This run uses the ASAP7 PDK with modified .lib files. The gates' delay, capacitance and power values were changed, so the results differ from those of the original ASAP7. The other PDK files (.lef, .gds, wire RC) are unchanged.

### src/rtl/frame_scaler_pipe.sv
// Integer upscaler: centres a SRC_W x SRC_H buffer, scaled by SCALE, in a DST_W x DST_H raster.
// Addresses are built incrementally; syncs and window flags follow the frame-buffer read latency.
module frame_scaler_pipe #(
  parameter int          SRC_W      = 320,
  parameter int          SRC_H      = 240,
  parameter int          SCALE      = 2,
  parameter int          DST_W      = 800,
  parameter int          DST_H      = 600,
  parameter int          ADDR_W     = 17,
  parameter int          RD_LAT     = 1,
  parameter logic [11:0] BORDER_RGB = 12'h000
) (
  input  logic              clk,
  input  logic              reset_n,
  input  logic [9:0]        pixel_x,
  input  logic [9:0]        pixel_y,
  input  logic              video_on,
  input  logic              hsync_in,
  input  logic              vsync_in,
  output logic              fb_read_en,
  output logic [ADDR_W-1:0] fb_read_addr,
  input  logic [11:0]       fb_read_data,
  output logic [3:0]        color_r,
  output logic [3:0]        color_g,
  output logic [3:0]        color_b,
  output logic              hsync_out,
  output logic              vsync_out
);

  localparam int WIN_W = SRC_W * SCALE;
  localparam int WIN_H = SRC_H * SCALE;
  localparam int H_OFF = (DST_W - WIN_W) / 2;
  localparam int V_OFF = (DST_H - WIN_H) / 2;
  localparam int SUB_W = (SCALE > 1) ? $clog2(SCALE) : 1;

  localparam logic [9:0]        X_LO     = 10'(H_OFF);
  localparam logic [9:0]        X_HI     = 10'(H_OFF + WIN_W);
  localparam logic [9:0]        Y_LO     = 10'(V_OFF);
  localparam logic [9:0]        Y_HI     = 10'(V_OFF + WIN_H);
  localparam logic [9:0]        X_LAST   = 10'(DST_W - 1);
  localparam logic [9:0]        Y_BLANK  = 10'(DST_H);
  localparam logic [SUB_W-1:0]  SUB_LAST = SUB_W'(SCALE - 1);
  localparam logic [ADDR_W-1:0] ROW_STEP = ADDR_W'(SRC_W);

  if (WIN_W > DST_W || WIN_H > DST_H) begin : g_geom_err
    $error("frame_scaler_pipe: scaled source does not fit the destination raster");
  end
  if (SCALE < 1 || RD_LAT < 1 || RD_LAT > 4) begin : g_param_err
    $error("frame_scaler_pipe: SCALE must be >= 1 and RD_LAT within 1..4");
  end
  if (SRC_W * SRC_H > 2 ** ADDR_W) begin : g_addr_err
    $error("frame_scaler_pipe: ADDR_W too narrow for the source buffer");
  end

  logic              frame_ok_q, frame_ok_d;
  logic [ADDR_W-1:0] row_base_q, row_base_d;
  logic [ADDR_W-1:0] src_x_q, src_x_d;
  logic [SUB_W-1:0]  sub_y_q, sub_y_d;
  logic [SUB_W-1:0]  sub_x_q, sub_x_d;
  logic [ADDR_W-1:0] addr_q, addr_d;
  logic              en_q;
  logic [3:0]        tap_q [RD_LAT+1];
  logic [11:0]       color_q, color_d;
  logic              hs_q, vs_q;

  logic x_in, y_in, vid, in_win, row_end;
  logic vid_dly, win_dly, hs_dly, vs_dly;

  // Until a vblank has realigned the vertical counters the picture is held black.
  assign vid     = video_on & frame_ok_q;
  assign x_in    = (pixel_x >= X_LO) && (pixel_x < X_HI);
  assign y_in    = (pixel_y >= Y_LO) && (pixel_y < Y_HI);
  assign in_win  = vid & x_in & y_in;
  assign row_end = vid & y_in & (pixel_x == X_LAST);

  assign {vid_dly, win_dly, hs_dly, vs_dly} = tap_q[RD_LAT];

  always_comb begin
    frame_ok_d = frame_ok_q;
    row_base_d = row_base_q;
    sub_y_d    = sub_y_q;
    if (pixel_y >= Y_BLANK) begin
      frame_ok_d = 1'b1;
      row_base_d = '0;
      sub_y_d    = '0;
    end else if (row_end) begin
      if (sub_y_q == SUB_LAST) begin
        sub_y_d    = '0;
        row_base_d = row_base_q + ROW_STEP;
      end else begin
        sub_y_d = sub_y_q + 1'b1;
      end
    end

    src_x_d = '0;
    sub_x_d = '0;
    if (in_win) begin
      if (sub_x_q == SUB_LAST) begin
        src_x_d = src_x_q + 1'b1;
      end else begin
        src_x_d = src_x_q;
        sub_x_d = sub_x_q + 1'b1;
      end
    end

    addr_d = in_win ? (row_base_q + src_x_q) : '0;

    // Blanking wins over the border colour.
    if (!vid_dly)      color_d = 12'h000;
    else if (win_dly)  color_d = fb_read_data;
    else               color_d = BORDER_RGB;
  end

  always_ff @(posedge clk or negedge reset_n) begin
    if (!reset_n) begin
      frame_ok_q <= 1'b0;
      row_base_q <= '0;
      src_x_q    <= '0;
      sub_y_q    <= '0;
      sub_x_q    <= '0;
      addr_q     <= '0;
      en_q       <= 1'b0;
      color_q    <= '0;
      hs_q       <= 1'b0;
      vs_q       <= 1'b0;
      for (int k = 0; k <= RD_LAT; k++) tap_q[k] <= '0;
    end else begin
      frame_ok_q <= frame_ok_d;
      row_base_q <= row_base_d;
      src_x_q    <= src_x_d;
      sub_y_q    <= sub_y_d;
      sub_x_q    <= sub_x_d;
      addr_q     <= addr_d;
      en_q       <= in_win;
      tap_q[0]   <= {vid, in_win, hsync_in, vsync_in};
      for (int k = 1; k <= RD_LAT; k++) tap_q[k] <= tap_q[k-1];
      color_q    <= color_d;
      hs_q       <= hs_dly;
      vs_q       <= vs_dly;
    end
  end

  assign fb_read_en   = en_q;
  assign fb_read_addr = addr_q;
  assign color_r      = color_q[11:8];
  assign color_g      = color_q[7:4];
  assign color_b      = color_q[3:0];
  assign hsync_out    = hs_q;
  assign vsync_out    = vs_q;

endmodule

### config.mk
export PLATFORM = asap7
export DESIGN_NAME = frame_scaler_pipe
export DESIGN_NICKNAME = d
export VERILOG_FILES = /design/src/rtl/frame_scaler_pipe.sv
export SDC_FILE = /design/constraint.sdc
export NUM_CORES = 1
export LEC_CHECK = 0
export BC_NLDM_LIB_FILES = /design/modified/asap7sc7p5t_AO_RVT_FF_nldm_211120.lib /design/modified/asap7sc7p5t_INVBUF_RVT_FF_nldm_220122.lib /design/modified/asap7sc7p5t_OA_RVT_FF_nldm_211120.lib /design/modified/asap7sc7p5t_SIMPLE_RVT_FF_nldm_211120.lib /design/modified/asap7sc7p5t_SEQ_RVT_FF_nldm_220123.lib
export BUFFER_PORTS_ARGS = -buffer_cell BUFx4_ASAP7_75t_R
export CORE_MARGIN = 2.5
export CORE_UTILIZATION = 51
export CORNER = BC
export DETAILED_ROUTE_END_ITERATION = 6
export PLACE_DENSITY_LB_ADDON = 0.25
export SYNTH_ARGS = -nofsm -noshare
export SYNTH_HDL_FRONTEND = slang
export SYNTH_SLANG_ARGS = --single-unit
### constraint.sdc
# times in ps, capacitances in fF
create_clock -name clk -period 280 [get_ports clk]
set_clock_uncertainty 10 [all_clocks]
set_input_delay 28 -clock clk [delete_from_list [all_inputs] [get_ports clk]]
set_output_delay 28 -clock clk [all_outputs]
set_load 3 [all_outputs]
### asap7_excerpts/config.mk
# Excerpt of asap7/config.mk
# The design's config.mk overrides what is set with ?=.
export DONT_USE_CELLS          = *x1p*_ASAP7* *xp*_ASAP7*
export DONT_USE_CELLS          += SDF* ICG*
export IO_PLACER_H             ?= M4
export IO_PLACER_V             ?= M5
export PLACE_DENSITY ?= 0.60
export MIN_ROUTING_LAYER       ?= M2
export MIN_CLK_ROUTING_LAYER   ?= M4
export MAX_ROUTING_LAYER       ?= M7
### asap7_excerpts/tech.lef
# Excerpt of asap7/lef/asap7_tech_1x_201209.lef
LAYER M1
  TYPE ROUTING ;
  DIRECTION VERTICAL ;
  PITCH 0.036 ;
  WIDTH 0.018 ;
END M1
LAYER M2
  TYPE ROUTING ;
  DIRECTION HORIZONTAL ;
  WIDTH 0.018 ;
  PITCH 0.045 0.036 ;
END M2
LAYER M3
  TYPE ROUTING ;
  DIRECTION VERTICAL ;
  PITCH 0.036 ;
  WIDTH 0.018 ;
END M3
LAYER M4
  TYPE ROUTING ;
  DIRECTION HORIZONTAL ;
  PITCH 0.048 ;
  WIDTH 0.024 ;
END M4
LAYER M5
  TYPE ROUTING ;
  DIRECTION VERTICAL ;
  PITCH 0.048 ;
  WIDTH 0.024 ;
END M5
LAYER M6
  TYPE ROUTING ;
  DIRECTION HORIZONTAL ;
  PITCH 0.064 ;
  WIDTH 0.032 ;
END M6
LAYER M7
  TYPE ROUTING ;
  DIRECTION VERTICAL ;
  PITCH 0.064 ;
  WIDTH 0.032 ;
  TYPE ROUTING ;
  DIRECTION VERTICAL ;
END M7
# Excerpt of asap7/lef/asap7sc7p5t_28_R_1x_220121a.lef
SITE asap7sc7p5t
  CLASS CORE ;
  SIZE 0.054 BY 0.270 ;
END asap7sc7p5t
### asap7_excerpts/setRC.tcl
# Excerpt of asap7/setRC.tcl
# kohm/um and fF/um, for estimates until the routed wires are extracted.
set_layer_rc -layer M2 -resistance 4.62311E-02 -capacitance 1.84542E-01
set_layer_rc -layer M3 -resistance 3.63251E-02 -capacitance 1.53955E-01
set_layer_rc -layer M4 -resistance 2.03083E-02 -capacitance 1.89434E-01
set_layer_rc -layer M5 -resistance 1.93005E-02 -capacitance 1.71593E-01
set_layer_rc -layer M6 -resistance 1.18619E-02 -capacitance 1.76146E-01
set_layer_rc -layer M7 -resistance 1.25311E-02 -capacitance 1.47030E-01
set_wire_rc -signal -resistance 3.23151E-02 -capacitance 1.73323E-01
set_wire_rc -clock -resistance 5.13971E-02 -capacitance 1.44549E-01
### asap7_excerpts/modified/cells.lib
/* modified .lib (not the original values) */
/* Excerpt of the modified library that the flow read. Cells: for some kinds of gate, the type with
   the most instances after synthesis of the first run. It also covers part of the worst setup path
   after layout of the first run. Some of that path's arcs have their delay table, with only the
   index points near the path's slews and loads. The other tables are samples, cut to their first
   index points. All files have the units and conditions of the first. Other cells, attributes and
   tables are omitted. */
/* /design/modified/asap7sc7p5t_AO_RVT_FF_nldm_211120.lib (modified) */
library (asap7sc7p5t_AO_RVT_FF_nldm_211120) {
  delay_model : table_lookup;
  capacitive_load_unit (1,ff);
  leakage_power_unit : "1pW";
  time_unit : "1ps";
  voltage_unit : "1V";
  input_threshold_pct_fall : 50;
  input_threshold_pct_rise : 50;
  nom_voltage : 0.77;
  output_threshold_pct_fall : 50;
  output_threshold_pct_rise : 50;
  slew_lower_threshold_pct_fall : 10;
  slew_lower_threshold_pct_rise : 10;
  slew_upper_threshold_pct_fall : 90;
  slew_upper_threshold_pct_rise : 90;
  lu_table_template (delay_template_7x7_x1) {
    variable_1 : input_net_transition;
    variable_2 : total_output_net_capacitance;
  }
  cell (AO21x1_ASAP7_75t_R) {
    area : 0.08748;
    leakage_power () {
      value : 109.08;
    }
    pin (Y) {
      direction : output;
      function : "(A1 * A2) + (B)";
      timing () {
        related_pin : "A1";
        timing_sense : positive_unate;
        timing_type : combinational;
        cell_rise (delay_template_7x7_x1) {
          index_1 ("5, 10, 20");
          index_2 ("0.72, 1.44, 2.88");
          values ( \
            "9.22912, 10.9317, 13.9813", \
            "9.88627, 11.5916, 14.6372", \
            "10.9743, 12.7109, 15.7888" \
          );
        }
      }
    }
    pin (A1) {
      direction : input;
      capacitance : 0.713009;
    }
    pin (A2) {
      direction : input;
      capacitance : 0.729299;
    }
    pin (B) {
      direction : input;
      capacitance : 0.729632;
    }
  }
}
/* /design/modified/asap7sc7p5t_INVBUF_RVT_FF_nldm_220122.lib (modified) */
library (asap7sc7p5t_INVBUF_RVT_FF_nldm_211120) {
  lu_table_template (delay_template_7x7_x1) {
    variable_1 : input_net_transition;
    variable_2 : total_output_net_capacitance;
  }
  power_lut_template (power_template_7x7_x1) {
    variable_1 : input_transition_time;
    variable_2 : total_output_net_capacitance;
  }
  cell (BUFx2_ASAP7_75t_R) {
    area : 0.0729;
    leakage_power () {
      value : 112.202;
    }
    pin (Y) {
      direction : output;
      function : "A";
      timing () {
        related_pin : "A";
        timing_sense : positive_unate;
        timing_type : combinational;
        cell_rise (delay_template_7x7_x1) {
          index_1 ("5, 10, 20");
          index_2 ("1.44, 2.88, 5.76");
          values ( \
            "11.293, 13.3283, 16.9373", \
            "12.65, 14.6801, 18.2912", \
            "15.0548, 17.0722, 20.6742" \
          );
        }
      }
    }
    pin (A) {
      direction : input;
      capacitance : 0.559731;
    }
  }
  cell (INVx1_ASAP7_75t_R) {
    area : 0.04374;
    leakage_power () {
      value : 28.0499;
    }
    pin (Y) {
      direction : output;
      function : "!A";
      timing () {
        related_pin : "A";
        timing_sense : negative_unate;
        timing_type : combinational;
        cell_rise (delay_template_7x7_x1) {
          index_1 ("5, 10");
          index_2 ("0.72, 1.44");
          values ( \
            "3.91253, 5.40021", \
            "5.02593, 6.66703" \
          );
        }
      }
      internal_power () {
        related_pin : "A";
        rise_power (power_template_7x7_x1) {
          index_1 ("5, 10, 20");
          index_2 ("0.72, 1.44, 2.88");
          values ( \
            "0.174848, 0.180077, 0.184368", \
            "0.168348, 0.171496, 0.174681", \
            "0.170619, 0.171848, 0.172874" \
          );
        }
      }
    }
    pin (A) {
      direction : input;
      capacitance : 0.786273;
    }
  }
}
/* /design/modified/asap7sc7p5t_OA_RVT_FF_nldm_211120.lib (modified) */
library (asap7sc7p5t_OA_RVT_FF_nldm_211120) {
  lu_table_template (delay_template_7x7_x1) {
    variable_1 : input_net_transition;
    variable_2 : total_output_net_capacitance;
  }
  cell (OAI21x1_ASAP7_75t_R) {
    area : 0.11664;
    leakage_power () {
      value : 86.0801;
    }
    pin (Y) {
      direction : output;
      function : "(!A1 * !A2) + (!B)";
      timing () {
        related_pin : "A1";
        timing_sense : negative_unate;
        timing_type : combinational;
        cell_rise (delay_template_7x7_x1) {
          index_1 ("5, 10");
          index_2 ("0.72, 1.44, 2.88");
          values ( \
            "5.9468, 7.44123, 10.3327", \
            "7.12103, 8.59201, 11.4923" \
          );
        }
      }
    }
    pin (A1) {
      direction : input;
      capacitance : 1.82164;
    }
    pin (A2) {
      direction : input;
      capacitance : 1.58601;
    }
    pin (B) {
      direction : input;
      capacitance : 2.02697;
    }
  }
}
/* /design/modified/asap7sc7p5t_SIMPLE_RVT_FF_nldm_211120.lib (modified) */
library (asap7sc7p5t_SIMPLE_RVT_FF_nldm_250407) {
  lu_table_template (delay_template_7x7) {
    variable_1 : input_net_transition;
    variable_2 : total_output_net_capacitance;
  }
  power_lut_template (power_template_7x7) {
    variable_1 : input_transition_time;
    variable_2 : total_output_net_capacitance;
  }
  cell (AND2x2_ASAP7_75t_R) {
    area : 0.08748;
    cell_leakage_power : 131.601;
    leakage_power () {
      value : 131.601;
    }
    pin (Y) {
      direction : output;
      function : "(A * B)";
      internal_power () {
        related_pin : "B";
        rise_power (power_template_7x7) {
          index_1 ("5, 10, 20");
          index_2 ("1.44, 2.88, 5.76");
          values ( \
            "0.652546, 0.674337, 0.69531", \
            "0.642678, 0.661726, 0.684822", \
            "0.630261, 0.642042, 0.666781" \
          );
        }
      }
    }
    pin (A) {
      direction : input;
      capacitance : 0.791738;
    }
    pin (B) {
      direction : input;
      capacitance : 0.807815;
    }
  }
  cell (AND2x4_ASAP7_75t_R) {
    area : 0.1458;
    pin (Y) {
      direction : output;
      function : "(A * B)";
      timing () {
        related_pin : "B";
        timing_sense : positive_unate;
        timing_type : combinational;
        cell_rise (delay_template_7x7) {
          index_1 ("10, 20, 40");
          index_2 ("2.88, 5.76");
          values ( \
            "11.9399, 13.8588", \
            "13.9251, 15.8553", \
            "16.5054, 18.4626" \
          );
        }
      }
    }
    pin (A) {
      direction : input;
      capacitance : 1.57961;
    }
    pin (B) {
      direction : input;
      capacitance : 1.52222;
    }
  }
  cell (MAJx2_ASAP7_75t_R) {
    area : 0.13122;
    cell_leakage_power : 144.297;
    leakage_power () {
      value : 144.297;
    }
    pin (Y) {
      direction : output;
      function : "(A * B) + (A * C) + (B * C)";
      timing () {
        related_pin : "A";
        timing_sense : positive_unate;
        timing_type : combinational;
        cell_rise (delay_template_7x7) {
          index_1 ("5, 10");
          index_2 ("1.44, 2.88");
          values ( \
            "21.7695, 25.1376", \
            "23.6616, 27.0244" \
          );
        }
      }
    }
    pin (A) {
      direction : input;
      capacitance : 0.719497;
    }
    pin (B) {
      direction : input;
      capacitance : 1.36326;
    }
    pin (C) {
      direction : input;
      capacitance : 1.174;
    }
  }
  cell (NAND2x1_ASAP7_75t_R) {
    area : 0.08748;
    cell_leakage_power : 60.6089;
    leakage_power () {
      value : 60.6089;
    }
    pin (Y) {
      direction : output;
      function : "(!A) + (!B)";
      timing () {
        related_pin : "A";
        timing_sense : negative_unate;
        timing_type : combinational;
        cell_rise (delay_template_7x7) {
          index_1 ("5, 10");
          index_2 ("0.72, 1.44");
          values ( \
            "8.06514, 10.1475", \
            "9.76974, 11.8645" \
          );
        }
      }
    }
    pin (A) {
      direction : input;
      capacitance : 1.04661;
    }
    pin (B) {
      direction : input;
      capacitance : 1.04813;
    }
  }
  cell (NOR2x1_ASAP7_75t_R) {
    area : 0.08748;
    cell_leakage_power : 69.2681;
    leakage_power () {
      value : 69.2681;
    }
    pin (Y) {
      direction : output;
      function : "(!A * !B)";
      timing () {
        related_pin : "A";
        timing_sense : negative_unate;
        timing_type : combinational;
        cell_rise (delay_template_7x7) {
          index_1 ("5, 10");
          index_2 ("0.72, 1.44, 2.88");
          values ( \
            "7.68816, 9.82867, 14.0152", \
            "9.06912, 11.278, 15.4855" \
          );
        }
      }
    }
    pin (A) {
      direction : input;
      capacitance : 1.23107;
    }
    pin (B) {
      direction : input;
      capacitance : 1.24773;
    }
  }
  cell (OR3x1_ASAP7_75t_R) {
    area : 0.08748;
    cell_leakage_power : 54.605;
    leakage_power () {
      value : 54.605;
    }
    pin (Y) {
      direction : output;
      function : "(A) + (B) + (C)";
    }
    pin (A) {
      direction : input;
      capacitance : 0.830193;
    }
    pin (B) {
      direction : input;
      capacitance : 0.778747;
    }
    pin (C) {
      direction : input;
      capacitance : 0.82076;
    }
  }
  cell (OR5x2_ASAP7_75t_R) {
    area : 0.13122;
    pin (Y) {
      direction : output;
      function : "(A) + (B) + (C) + (D) + (E)";
      timing () {
        related_pin : "B";
        timing_sense : positive_unate;
        timing_type : combinational;
        cell_fall (delay_template_7x7) {
          index_1 ("20, 40");
          index_2 ("1.44, 2.88, 5.76, 11.52");
          values ( \
            "31.0836, 34.0188, 38.7133, 46.2833", \
            "34.6988, 37.6319, 42.3106, 49.895" \
          );
        }
      }
    }
    pin (A) {
      direction : input;
      capacitance : 0.720424;
    }
    pin (B) {
      direction : input;
      capacitance : 0.66363;
    }
    pin (C) {
      direction : input;
      capacitance : 0.661104;
    }
    pin (D) {
      direction : input;
      capacitance : 0.660946;
    }
    pin (E) {
      direction : input;
      capacitance : 0.714252;
    }
  }
  cell (TIEHIx1_ASAP7_75t_R) {
    area : 0.04374;
    cell_leakage_power : 1.02052;
    leakage_power () {
      value : 1.02052;
    }
    pin (H) {
      direction : output;
      function : "1";
    }
  }
  cell (XNOR2x2_ASAP7_75t_R) {
    area : 0.16038;
    cell_leakage_power : 135.841;
    leakage_power () {
      value : 135.841;
    }
    pin (Y) {
      direction : output;
      function : "(A * B) + (!A * !B)";
    }
    pin (A) {
      direction : input;
      capacitance : 1.21211;
    }
    pin (B) {
      direction : input;
      capacitance : 1.13606;
    }
  }
  cell (XOR2x2_ASAP7_75t_R) {
    area : 0.16038;
    pin (Y) {
      direction : output;
      function : "(A * !B) + (!A * B)";
      timing () {
        related_pin : "B";
        timing_sense : non_unate;
        timing_type : combinational;
        cell_rise (delay_template_7x7) {
          index_1 ("10, 20");
          index_2 ("1.44, 2.88");
          values ( \
            "32.7558, 36.143", \
            "36.5745, 39.9587" \
          );
        }
      }
    }
    pin (A) {
      direction : input;
      capacitance : 1.11533;
    }
    pin (B) {
      direction : input;
      capacitance : 1.21155;
    }
  }
}
/* /design/modified/asap7sc7p5t_SEQ_RVT_FF_nldm_220123.lib (modified) */
library (asap7sc7p5t_SEQ_RVT_FF_nldm_220123) {
  lu_table_template (delay_template_7x7) {
    variable_1 : input_net_transition;
    variable_2 : total_output_net_capacitance;
  }
  power_lut_template (passive_power_template_7x1) {
    variable_1 : input_transition_time;
  }
  cell (DFFASRHQNx1_ASAP7_75t_R) {
    area : 0.37908;
    leakage_power () {
      value : 266.939;
    }
    pin (QN) {
      direction : output;
      function : "IQN";
      timing () {
        related_pin : "CLK";
        timing_sense : non_unate;
        timing_type : rising_edge;
        cell_fall (delay_template_7x7) {
          index_1 ("20, 40");
          index_2 ("2.88, 5.76");
          values ( \
            "44.9672, 53.4424", \
            "48.6083, 57.0904" \
          );
        }
      }
    }
    pin (CLK) {
      direction : input;
      capacitance : 0.754728;
      internal_power () {
        when : "(!D * !RESETN * !SETN * !QN)";
        rise_power (passive_power_template_7x1) {
          index_1 ("5, 10");
          values ( \
            "0.28767, 0.283508" \
          );
        }
      }
    }
    pin (D) {
      direction : input;
      capacitance : 0.935144;
    }
    pin (RESETN) {
      direction : input;
      capacitance : 1.20436;
    }
    pin (SETN) {
      direction : input;
      capacitance : 1.74669;
    }
    ff (IQN,IQNN) {
      clear : "!SETN";
      clocked_on : "CLK";
      next_state : "!D";
      preset : "!RESETN";
    }
  }
}
(results with the modified .lib)
# Yosys cells after proc, flatten, opt, wreduce, memory -nomap -nowiden
# Cells that the tools add are included.
# W data, S select, Z words.
[op_classes] bitwise=5 n_reduce_logical=5 n_mux=13 eq_ne=2 n_lt_le_gt_ge=5 addsub=5
[ops] op="$mux W17" count=6
[ops] op="$mux W12" count=2
[ops] op="$lt A10 B10 Y1 const B" count=2
[ops] op="$add A17 B1 Y17 const B" count=1
[ops] op="$add A17 B17 Y17" count=1
[ops] op="$add A17 B9 Y17 const B" count=1
[ops] op="$eq A10 B10 Y1 const B" count=1
[ops] op="$ge A10 B10 Y1 const B" count=1
[ops] op="$ge A10 B6 Y1 const B" count=1
[ops] op="$ge A10 B7 Y1 const B" count=1
[ops] op="$and A1 B1 Y1" count=5
[ops] op="$mux W1" count=5
[ops] op="$reduce_bool A2 Y1" count=2
[ops] op="$add A1 B1 Y1 const B" count=2
[ops] op="$logic_and A1 B1 Y1" count=2
[ops] op="$ne A2 B2 Y1 const B" count=1
[ops] op="$reduce_and A2 Y1" count=1
[word_totals] in_bits=37 regBits=77 elab_cells=47

# Logic depth before layout (Yosys ltp)
# Gate-level depths: netlist of the first run.
[depth] ltp_word=6 mapped_depth=10

# Worst setup path after synthesis of the first run
# OpenSTA, ideal clock, no wires.
[synth_timing] path_kind="flip-flop to flip-flop" from="register sub_x_q" to="register src_x_q[16]" t_required_ps=257.3 path_slack_ps=35.4 t_arrival_ps=221.8 period_less_slack_ps=244.6 path_stages_with_launch=8 setup_time_ps=12.7 path_buffers=1 path_cell_list="DFFASRHQNx1 BUFx6f OR5x2 OR3x2 OR4x2 OR5x1 XOR2x2 AND2x4"
[synth_between] elab_chain_len=1
[synth_rtl] item="from (decl)" line="59" source="logic [SUB_W-1:0] sub_x_q, sub_x_d;"
[synth_rtl] item="from (signal assigned)" line="132" source="sub_x_q <= sub_x_d;"
[synth_rtl] item="$ne A2 B2 Y1 (no source line)"
[synth_rtl] item="to (signal assigned)" line="130" source="src_x_q <= src_x_d;"
[synth_rtl] item="to (decl)" line="57" source="logic [ADDR_W-1:0] src_x_q, src_x_d;"
# Every way passes these cells.
# A chain may end at the register's enable or synchronous reset.

# Worst setup path in the final report of the first run
[layout_timing] from="register src_x_q[2]" to="register src_x_q[16]"
[layout_between] elab_chain_len=3
[layout_rtl] item="$add A17 B1 Y17" line="99" source="src_x_d = src_x_q + 1'b1;"
[layout_rtl] item="$mux W17" line="98" source="if (sub_x_q == SUB_LAST) begin"
[layout_rtl] item="$mux W17" line="97" source="if (in_win) begin"
# Every way passes these cells. The select of a mux whose other input is x is not followed.

# The excerpt's cells in the synthesized netlist of the first run
[synth_cells_by_type] cell="DFFASRHQNx1" count=70 area_um2=26.536
[synth_cells_by_type] cell="INVx1" count=53 area_um2=2.318
[synth_cells_by_type] cell="AND2x2" count=32 area_um2=2.799
[synth_cells_by_type] cell="BUFx2" count=23 area_um2=1.677
[synth_cells_by_type] cell="OR3x1" count=19 area_um2=1.662
[synth_cells_by_type] cell="XNOR2x2" count=14 area_um2=2.245
[synth_cells_by_type] cell="NAND2x1" count=14 area_um2=1.225
[synth_cells_by_type] cell="XOR2x2" count=13 area_um2=2.085
[synth_cells_by_type] cell="AO21x1" count=12 area_um2=1.050
[synth_cells_by_type] cell="OAI21x1" count=11 area_um2=1.283
[synth_cells_by_type] cell="NOR2x1" count=11 area_um2=0.962
[synth_cells_by_type] cell="MAJx2" count=6 area_um2=0.787
[synth_cells_by_type] cell="AND2x4" count=1 area_um2=0.146
[synth_cells_by_type] cell="OR5x2" count=1 area_um2=0.131
[synth_cells_by_type] cell="TIEHIx1" count=1 area_um2=0.044
[synth_cells_by_type] cell="other types (20)" count=75 area_um2=8.136
[synth_cells_by_type] cell="all cells" count=356 area_um2=53.086

# Cell delays on the worst setup path of the routed design of the first run
# With extracted wires. A load is pins plus wire; the timer also models wire resistance, so a delay can differ from the table's value at that load.
[layout_launch] path_kind="flip-flop to flip-flop" launch_clk_at_ps=43.8
[layout_arcs] cell="DFFASRHQNx1" pins="CLK to QN" edges="rise to fall" wire_delay_in_ps=0.0 input_slew_ps=31.7 load_fF=4.04 arc_delay_ps=50.3 out_arrival_ps=94.1
[layout_arcs] cell="OR5x2" pins="B to Y" edges="fall to fall" wire_delay_in_ps=0.4 input_slew_ps=30.0 load_fF=4.86 arc_delay_ps=38.8 out_arrival_ps=133.3
[layout_arcs] cell="OR3x2" pins="B to Y" edges="fall to fall" wire_delay_in_ps=0.6 input_slew_ps=20.2 load_fF=4.78 arc_delay_ps=27.1 out_arrival_ps=160.9
[layout_arcs] cell="OR4x2" pins="D to Y" edges="fall to fall" wire_delay_in_ps=0.5 input_slew_ps=16.5 load_fF=5.53 arc_delay_ps=33.7 out_arrival_ps=195.1
[layout_arcs] cell="OR5x1" pins="E to Y" edges="fall to fall" wire_delay_in_ps=0.7 input_slew_ps=19.7 load_fF=2.20 arc_delay_ps=32.4 out_arrival_ps=228.2
[layout_arcs] cell="XOR2x2" pins="B to Y" edges="fall to rise" wire_delay_in_ps=0.2 input_slew_ps=16.5 load_fF=1.58 arc_delay_ps=35.5 out_arrival_ps=263.9
[layout_arcs] cell="AND2x4" pins="B to Y" edges="rise to rise" wire_delay_in_ps=0.1 input_slew_ps=12.1 load_fF=1.04 arc_delay_ps=11.1 out_arrival_ps=275.1
[layout_path_end] t_arrival_ps=275.2 t_required_ps=303.6 path_slack_ps=28.4

(results with the modified .lib)
==> results of run 1 <==
[area by class of cell]
| class | count | share of cell area (%) |
|---|---|---|
| clock inverters | 7 | 0.862 |
| multi-input cells | 205 | 32.6 |
| clock buffers | 9 | 0.970 |
| well taps | 74 | 3.19 |
| inverters | 53 | 3.43 |
| tie cells | 70 | 4.53 |
| repair buffers | 113 | 15.2 |
| flip-flops and latches | 70 | 39.2 |
[cell usage in the layout, fill, tap and decap left out, types with 4 or more instances in the layout]
master | synthesis | routed
AND2x2 | 32 | 32
AND3x1 | 23 | 23
AO21x1 | 12 | 12
BUFx2 | 23 | 47
BUFx3 | 2 | 9
BUFx4 | 0 | 66
DFFASRHQNx1 | 70 | 70
INVx1 | 53 | 54
MAJx2 | 6 | 6
NAND2x1 | 14 | 14
NOR2x1 | 11 | 11
OA21x2 | 4 | 4
OAI21x1 | 11 | 11
OR2x2 | 11 | 11
OR3x1 | 19 | 19
OR4x1 | 10 | 10
TIEHIx1 | 1 | 70
XNOR2x2 | 14 | 14
XOR2x2 | 13 | 13
[power by group]
part	total [mW]	internal [mW]	switching [mW]
Combinational	0.0844	0.0350	0.0494
Clock	0.252	0.0619	0.190
Sequential	0.193	0.191	0.00183
Total	0.530	0.288	0.242
[per-layer routing]
metal | track usage (%) | vias to the layer above | part of all wire, %
M7 | 0 | - | 0
M6 | 0 | 0 | 0
M5 | 2.33 | 0 | 4.6
M4 | 2.20 | 34 | 11
M3 | 10.0 | 180 | 47
M2 | 10.8 | 1898 | 38
M1 | - | 1396 | -
[worst max-delay path, stage by stage, from the launching register on]
cell and delay, ps:
DFFASRHQNx1 50, OR5x2 39, OR3x2 27, OR4x2 34, OR5x1 32, XOR2x2 36, AND2x4 11
[kinds of logic (layout without fill, tap and decap cells)]
family          Yosys count  in the layout  synth area share (%)
fa+ha+maj                 6              6                  1.48
xor+xnor                 27             27                  8.16
compound gates           38             38                  8.65
buf+inv                  80            182                  8.40
flops                    70             70                  50.0
other cells               1             70                0.0824
simple gates            134            134                  23.2
[flip-flops by register name, summed over array words and instances (netlist names)]
signal / count
color_q: 12
fb_read_addr: 17
frame_ok_q: 1
hs_dly: 1
hsync_out: 1
row_base_q: 11
src_x_q: 17
sub_x_q: 1
sub_y_q: 1
tap_q: 7
vsync_out: 1
[metrics by stage]
step | power, mW | utilization (%) | hold slack, ps | cell area [sq um]
5_1_grt | 0.549 | 66.7 | 2.08 | 67.7
4_1_cts | 0.532 | 66.5 | 2.88 | 67.4
3_5_place_dp | 0.272 | 62.8 | 17.6 | 63.6
6_report | 0.530 | 66.7 | 5.23 | 67.7
3_3_place_gp | 0.272 | 62.8 | 17.6 | 63.6
2_1_floorplan | 0.238 | - | 3.13 | 56.1
[worst paths after layout]
kind | from | end | slack [ps] | cells past startpoint
max | src_x_q[2] | src_x_q[16] | 28 | 6
min | fb_read_data[1] | color_q[1] | 5 | 4
max reg2reg | src_x_q[2] | src_x_q[16] | 28 | 6
min reg2reg | tap_q[7] | tap_q[3] | 13 | 1
max in group asynchronous | reset_n | fb_read_addr[0] | 191 | 4
min in group asynchronous | reset_n | tap_q[4] | 12 | 3
[what timing repair did]
action,4_1_cts,5_1_grt
setup buffers,0,0
hold buffers,35,3
endpoints found under the hold margin,16,8
==> flow_summary_export.csv, run 1 <==
group,metric,value,unit
synthesis,synth.area.top_cells,"DFFASRHQNx1 (50%), AND2x2 (5.3%), INVx1 (4.4%)",
synthesis,ys_warn_count,1,
layout,fillerInstances,518,
synthesis,synth_commonest_cells,"DFFASRHQNx1 (70), INVx1 (53), AND2x2 (32)",
grt,grt_start_max_net_pins,71,
detailed_routing,wl_m2,359,microns
layout,multi_input_area,22.0,sq um
die,die_x,15.2,microns
clocking,cts_sinks,70,
detailed_routing,dr_wl_m4,107,microns
die,die-area,231,sq um
placed_design,post-dp-hpwl,720,microns
detailed_routing,wl,957,microns
layout,fin_nets,559,
synthesis,syn_inst,356,
synthesis,yosys.cell_types.count,35,
power_and_ir_drop,ir_drop,0.00377,V
run,drv_cap,0,
critical_path,arrival,275,ps
status,status,"finished clean",
grt,track_usage,5.17,%
timing,setup_viol,0,
detailed_routing,drc,0,
clocking,cts_root_buf,"BUFx2",
timing,period_needed,252,ps
detailed_routing,num_vias,3508,
clocking,path_clk_slew,33,ps
layout,drive_above_1_share,42.5,%
clocking,htreeDepth,3,
critical_path,path_max_fanout,5,
die,ioPinCount,69,
clocking,cts-buffers-inserted,9,
timing,tns,0,ps
placed_design,dp_slack,33.7,ps
synthesis,ys_seq_elements,70,
critical_path,startpoint_type,"flop",
power_and_ir_drop,power_leakage,40.2,nW
critical_path,required,304,ps
timing,worst_pin_slew,177,ps
detailed_routing,dr.pass1.iters,4,
timing,fin_crit_sh,89.8,%
grt,grt_pass1_wl,1570,microns
layout,regArea,26.5,sq um
timing,slew_headroom,44.6,%
timing,rsz0062_at_grt,"false",
die,core,101,sq um
timing,hold_violations,0,
detailed_routing,via_per_inst,5.84,
synthesis,synth_area_per_cell,0.149,sq um
critical_path,endpoint_kind,"flop",
layout,finalNonFillerCells,601,
layout,syn_to_final_growth,27.4,%
die,rows,37,
hold_path,hold_class,"input pin to flop",
synthesis,synth_top_area_cell,"DFFASRHQNx1",
power_and_ir_drop,p_per_area,7830,nW/um^2
die,initial_core_util,52.3,%
timing,slew_violations,0,
synthesis,synth_flop_cell,"DFFASRHQNx1",
synthesis,syn_area,53.1,sq um
synthesis,ys_seq_area_share,50.0,%
timing,fin_ws,28.4,ps
clocking,clock_path_buffers,2,
synthesis,synth_top_cell_area_share,50.0,%
detailed_routing,drtIter0Drc,64,
grt,grt_pass1_vias,3353,
detailed_routing,detail_route.wl_per_cell,1.59,microns
placed_design,dp_cells,547,
grt,overflow,0,
clocking,cts_resized,0,
placed_design,place.gp.congestion,0.523,
placed_design,io_buffers,66,
synthesis,postSynth.asyncResetShare,100,%
critical_path,crit_type,"flop to flop",
detailed_routing,ant_nets,0,
detailed_routing,wl_m3,446,microns
die,chipHeight,15.2,microns
clocking,clk_latency,45,ps
timing,max_clock_freq,3970,MHz
synthesis,synth.most_common_cell,"DFFASRHQNx1",
clocking,cts_tree,"done",
layout,num_antenna_cells,0,
Power figures use the tool's default switching activity.
==> inputs of run 2 (changes only) <==
--- a/config.mk
+++ b/config.mk
@@ -6,11 +6,12 @@
 export NUM_CORES = 1
 export LEC_CHECK = 0
 export BC_NLDM_LIB_FILES = /design/modified/asap7sc7p5t_AO_RVT_FF_nldm_211120.lib /design/modified/asap7sc7p5t_INVBUF_RVT_FF_nldm_220122.lib /design/modified/asap7sc7p5t_OA_RVT_FF_nldm_211120.lib /design/modified/asap7sc7p5t_SIMPLE_RVT_FF_nldm_211120.lib /design/modified/asap7sc7p5t_SEQ_RVT_FF_nldm_220123.lib
-export BUFFER_PORTS_ARGS = -buffer_cell BUFx4_ASAP7_75t_R
+export BUFFER_PORTS_ARGS = -buffer_cell BUFx2_ASAP7_75t_R
 export CORE_MARGIN = 2.5
 export CORE_UTILIZATION = 51
 export CORNER = BC
 export DETAILED_ROUTE_END_ITERATION = 6
+export HOLD_SLACK_MARGIN = 5.0
 export PLACE_DENSITY_LB_ADDON = 0.25
 export SYNTH_ARGS = -nofsm -noshare
 export SYNTH_HDL_FRONTEND = slang
(results with the modified .lib)
==> run 2 against run 1 <==
  * Non-clock buffer count up 16
  * Largest power group unchanged
  * Sequential power about the same
  * Critical path depth unchanged
  * Critical endpoint unchanged
  * Final area down 1.2%
  * Largest cell class unchanged
==> flow_summary_export.csv, run 2 (synthesis gave the netlist of run 1 again) <==
group,metric,value,unit
status,status,"finished clean",
layout,fin_nets,575,
power_and_ir_drop,ir_drop,0.00386,V
detailed_routing,via_per_inst,5.71,
hold_path,hold_class,"input pin to asynchronous set/reset pin",
clocking,cts_tree,"done",
timing,hold_slack,7.43,ps
timing,fin_crit_sh,90.6,%
die,die_x,15.2,microns
timing,hold_violations,0,
critical_path,required,303,ps
critical_path,endpoint,"src_x_q[16]",
grt,overflow,0,
clocking,cts_setup_buffers,0,
clocking,path_clk_slew,29,ps
placed_design,post-dp-hpwl,707,microns
timing,rsz0062_at_grt,"false",
critical_path,r2r_start,"src_x_q[2]",
critical_path,r2r_slack,26,ps
die,ioPinCount,69,
critical_path,worstSetupStartpoint,"src_x_q[2]",
detailed_routing,detail_route.wl_per_cell,1.57,microns
clocking,cts_sinks,70,
timing,setup_viol,0,
placed_design,io_buffers,66,
layout,final_cell_mix,"BUFx2 (129), DFFASRHQNx1 (70), TIEHIx1 (70)",
grt,track_usage,5.19,%
detailed_routing,ant_nets,0,
detailed_routing,drc,0,
critical_path,crit_type,"flop to flop",
timing,period_needed,254,ps
layout,utilization,65.9,%
detailed_routing,dr.pass1.iters,4,
detailed_routing,drtIter0Drc,39,
die,initial_core_util,52.3,%
power_and_ir_drop,power_leakage,38.3,nW
clocking,clk_latency,45,ps
layout,num_antenna_cells,0,
clocking,cts_root_buf,"BUFx2",
timing,worst_pin_slew,157,ps
grt,grt_pass1_wl,1570,microns
clocking,htreeDepth,3,
critical_path,arrival,277,ps
layout,drive_above_1_share,43.8,%
critical_path,endpoint_kind,"flop",
timing,slew_violations,0,
die,rows,37,
die,core,101,sq um
timing,max_clock_freq,3940,MHz
critical_path,path_max_fanout,5,
die,die-area,231,sq um
critical_path,reg2reg_depth,6,
critical_path,timing.rr.end,"src_x_q[16]",
critical_path,startpoint_type,"flop",
grt,grt_pass1_vias,3376,
layout,final_common_cell,"BUFx2",
detailed_routing,num_vias,3521,
layout,syn_to_final_growth,25.9,%
timing,slew_headroom,51.0,%
timing,tns,0,ps
clocking,clock_path_buffers,2,
placed_design,place.gp.congestion,0.529,
run,drv_cap,0,
die,chipHeight,15.2,microns
power_and_ir_drop,p_per_area,7570,nW/um^2
power_and_ir_drop,p_total,506,uW
grt,grt_start_max_net_pins,71,
clocking,cts-buffers-inserted,9,
detailed_routing,wl,968,microns
-- run 2: cell type report --
class,instances,area (sq um)
timing repair buffer,129,9.59
tie,70,3.06
sequential,70,26.5
fill,518,34.6
clock inverter,7,0.467
inverter,53,2.32
tap,74,2.16
multi-input combinational,205,22.0
clock buffer,9,0.656
-- run 2: timing repair --
action / in CTS / in global routing
hold endpoints to repair: 87 / 5
hold buffers: 53 / 1
gates resized for setup: 0 / 0
-- run 2: worst min-delay path by stage --
stage	endpoint	slack, ps	cells after the start
global route	sub_y_q	8	4
global placement	tap_q[0]	18	1
floorplan	color_q[0]	3	0
CTS	tap_q[0]	5	3
detailed placement	tap_q[0]	18	1
finish	fb_read_addr[1]	7	4
-- run 2: metrics by stage --
step                setup WS, ps  cell area [sq um]  std cells
floorplan                   35.4               56.1        425
global placement            34.1               61.8        547
detailed placement          31.9               61.8        547
CTS                         27.0               66.8        616
global route                21.6               66.8        617
finish                      26.3               66.8        617
-- run 2: power by group --
group	internal, mW	switching, mW	total [mW]
Clock	0.0564	0.177	0.233
Sequential	0.191	0.00181	0.193
Combinational	0.0299	0.0500	0.0800
-- run 2: metal layers --
metal	track usage [%]	wire [microns]	vias up
M1	-	-	1428
M2	10.9	369	1902
M3	9.83	446	157
M4	2.63	105	34
M5	2.20	47	0
M6	0	0	0
M7	0	0	-
-- run 2: critical path, stage by stage (launching register included) --
cell	delay, ps
DFFASRHQNx1	50
OR5x2	39
OR3x2	27
OR4x2	34
OR5x1	33
XOR2x2	36
AND2x4	11
==> inputs of run 3 (changes only) <==
--- a/config.mk
+++ b/config.mk
@@ -7,7 +7,7 @@
 export LEC_CHECK = 0
 export BC_NLDM_LIB_FILES = /design/modified/asap7sc7p5t_AO_RVT_FF_nldm_211120.lib /design/modified/asap7sc7p5t_INVBUF_RVT_FF_nldm_220122.lib /design/modified/asap7sc7p5t_OA_RVT_FF_nldm_211120.lib /design/modified/asap7sc7p5t_SIMPLE_RVT_FF_nldm_211120.lib /design/modified/asap7sc7p5t_SEQ_RVT_FF_nldm_220123.lib
 export BUFFER_PORTS_ARGS = -buffer_cell BUFx2_ASAP7_75t_R
-export CORE_MARGIN = 2.5
+export CORE_ASPECT_RATIO = 1.25
 export CORE_UTILIZATION = 51
 export CORNER = BC
 export DETAILED_ROUTE_END_ITERATION = 6
(results with the modified .lib)
==> run 3 against run 2 <==
  * Global-route usage increased by 2.7 points
  * Worst hold slack worse by 0.52 ps
  * Die area decreased by 35%
  * Register-to-register slack got worse by 2 ps
  * Sequential power hardly changed
  * Core utilization rose by 1.0 points
  * Final area is 0.59% higher
  * Clock power rose by 14%
  * Setup slack worse by 1.8 ps
  * Routed wire length down 8.0%
  * Critical path depth unchanged
  * Highest routed layer unchanged
==> flow_summary_export.csv, run 3 (synthesis gave the netlist of run 1 again) <==
group,metric,value,unit
status,status,"finished clean",
grt,grt_start_max_net_pins,30,
die,ioPinCount,69,
grt,grt_pass1_vias,3538,
grt,overflow,0,
clocking,clock_path_buffers,2,
die,initial_core_util,52.9,%
detailed_routing,dr_wl_m4,81,microns
detailed_routing,wl_m2,296,microns
critical_path,arrival,276,ps
grt,use_m4,3.15,%
clocking,cts_tree,"done",
run,drv_cap,0,
critical_path,path_max_fanout,5,
power_and_ir_drop,p_sw,228,uW
detailed_routing,wl_m3,478,microns
detailed_routing,drc,0,
clocking,cts_root_buf,"BUFx4",
detailed_routing,detail_route.wl_per_cell,1.43,microns
layout,final_cell_mix,"BUFx2 (119), DFFASRHQNx1 (70), TIEHIx1 (70)",
timing,hold_violations,0,
power_and_ir_drop,ir_drop,0.00336,V
grt,use_m3,17.3,%
layout,fin_nets,573,
hold_path,hold_class,"input pin to flop",
power_and_ir_drop,p_seq_share,35.9,%
die,die_x,11.1,microns
power_and_ir_drop,p_comb_share,14.9,%
power_and_ir_drop,p_total,539,uW
grt,track_usage,7.84,%
detailed_routing,wl,891,microns
power_and_ir_drop,power_leakage,38.5,nW
layout,num_antenna_cells,0,
clocking,cts-buffers-inserted,9,
power_and_ir_drop,p_int,311,uW
die,rows,41,
timing,slew_violations,0,
die,core,100,sq um
placed_design,post-dp-hpwl,650,microns
timing,rsz0062_at_grt,"false",
detailed_routing,num_vias,3534,
critical_path,required,300,ps
clocking,htreeDepth,3,
layout,drive_above_1_share,43.8,%
timing,setup_viol,0,
critical_path,crit_type,"flop to flop",
timing,fin_crit_sh,91.3,%
detailed_routing,drtIter0Drc,72,
power_and_ir_drop,switching_share,42.3,%
die,die-area,149,sq um
placed_design,io_buffers,66,
detailed_routing,ant_nets,0,
placed_design,place.gp.congestion,0.521,
detailed_routing,dr.pass1.iters,3,
power_and_ir_drop,clock_power_share,49.2,%
timing,tns,0,ps
timing,fin_ws,24.5,ps
critical_path,endpoint_kind,"flop",
layout,final_common_cell,"BUFx2",
detailed_routing,via_per_inst,5.67,
power_and_ir_drop,p_per_area,8020,nW/um^2
placed_design,dp_slack,29.1,ps
timing,worst_pin_slew,123,ps
timing,max_clock_freq,3910,MHz
die,chipHeight,13.4,microns
timing,slew_headroom,61.5,%
timing,period_needed,256,ps
grt,grt_pass1_wl,1520,microns
layout,syn_to_final_growth,26.6,%
grt,grt_busiest_layer,"M3",
clocking,cts_sinks,70,
critical_path,startpoint_type,"flop",
clocking,path_clk_slew,18,ps
clocking,clk_latency,43,ps
grt,grt_use_m2,14.8,%
## run 3: final timing paths
kind | from | end | slack (ps) | depth (start not counted)
max | src_x_q[1] | src_x_q[16] | 24 | 6
min | pixel_y[6] | frame_ok_q | 7 | 4
min reg2reg | tap_q[7] | tap_q[3] | 15 | 1
max in group asynchronous | reset_n | hs_dly | 168 | 4
min in group asynchronous | reset_n | fb_read_addr[0] | 16 | 3
max reg2reg | src_x_q[1] | src_x_q[16] | 24 | 6
## run 3: layer usage
layer	share of wire, %	vias to the layer above
M2	33	1905
M5	3.8	0
M4	9.1	35
M7	0	-
M6	0	0
M3	54	170
M1	-	1424
## run 3: power groups by stage
stage                     registers [mW]  clock network [mW]  logic [mW]
after CTS                          0.194               0.269      0.0794
after global routing               0.193               0.281      0.0846
final                              0.194               0.265      0.0805
after global placement             0.199                   0      0.0656
after floorplan                    0.199                   0      0.0389
after detailed placement           0.199                   0      0.0664
## run 3: worst max-delay path, cell delays in order, from the launching register on
cell,delay (ps)
DFFASRHQNx1,51
OR5x2,38
OR3x2,27
OR4x2,34
OR5x1,33
XOR2x2,36
AND2x4,11
## run 3: area by class of cell
class / instances / area (sq um)
Timing Repair Buffer: 127 / 9.49
Sequential cell: 70 / 26.5
Inverter: 53 / 2.32
Clock buffer: 9 / 0.919
Clock inverter: 7 / 0.467
Fill cell: 525 / 33.2
Multi-Input combinational cell: 205 / 22.0
Tie cell: 70 / 3.06
Tap cell: 82 / 2.39
## run 3: metrics by stage
stage               utilization, %  area [sq um]  instances  hold slack [ps]
floorplan                        -          56.1        425             3.13
global placement              61.7          62.0        554             17.3
detailed placement            61.7          62.0        554             17.5
CTS                           66.8          67.1        621             5.65
global route                  66.9          67.2        623             5.42
finish                        66.9          67.2        623             6.91
## run 3: repair_timing
item	CTS	global route
setup buffers	0	0
setup endpoints to repair	0	0
hold buffers	51	2
gates resized for setup	0	0
hold endpoints to repair	44	2
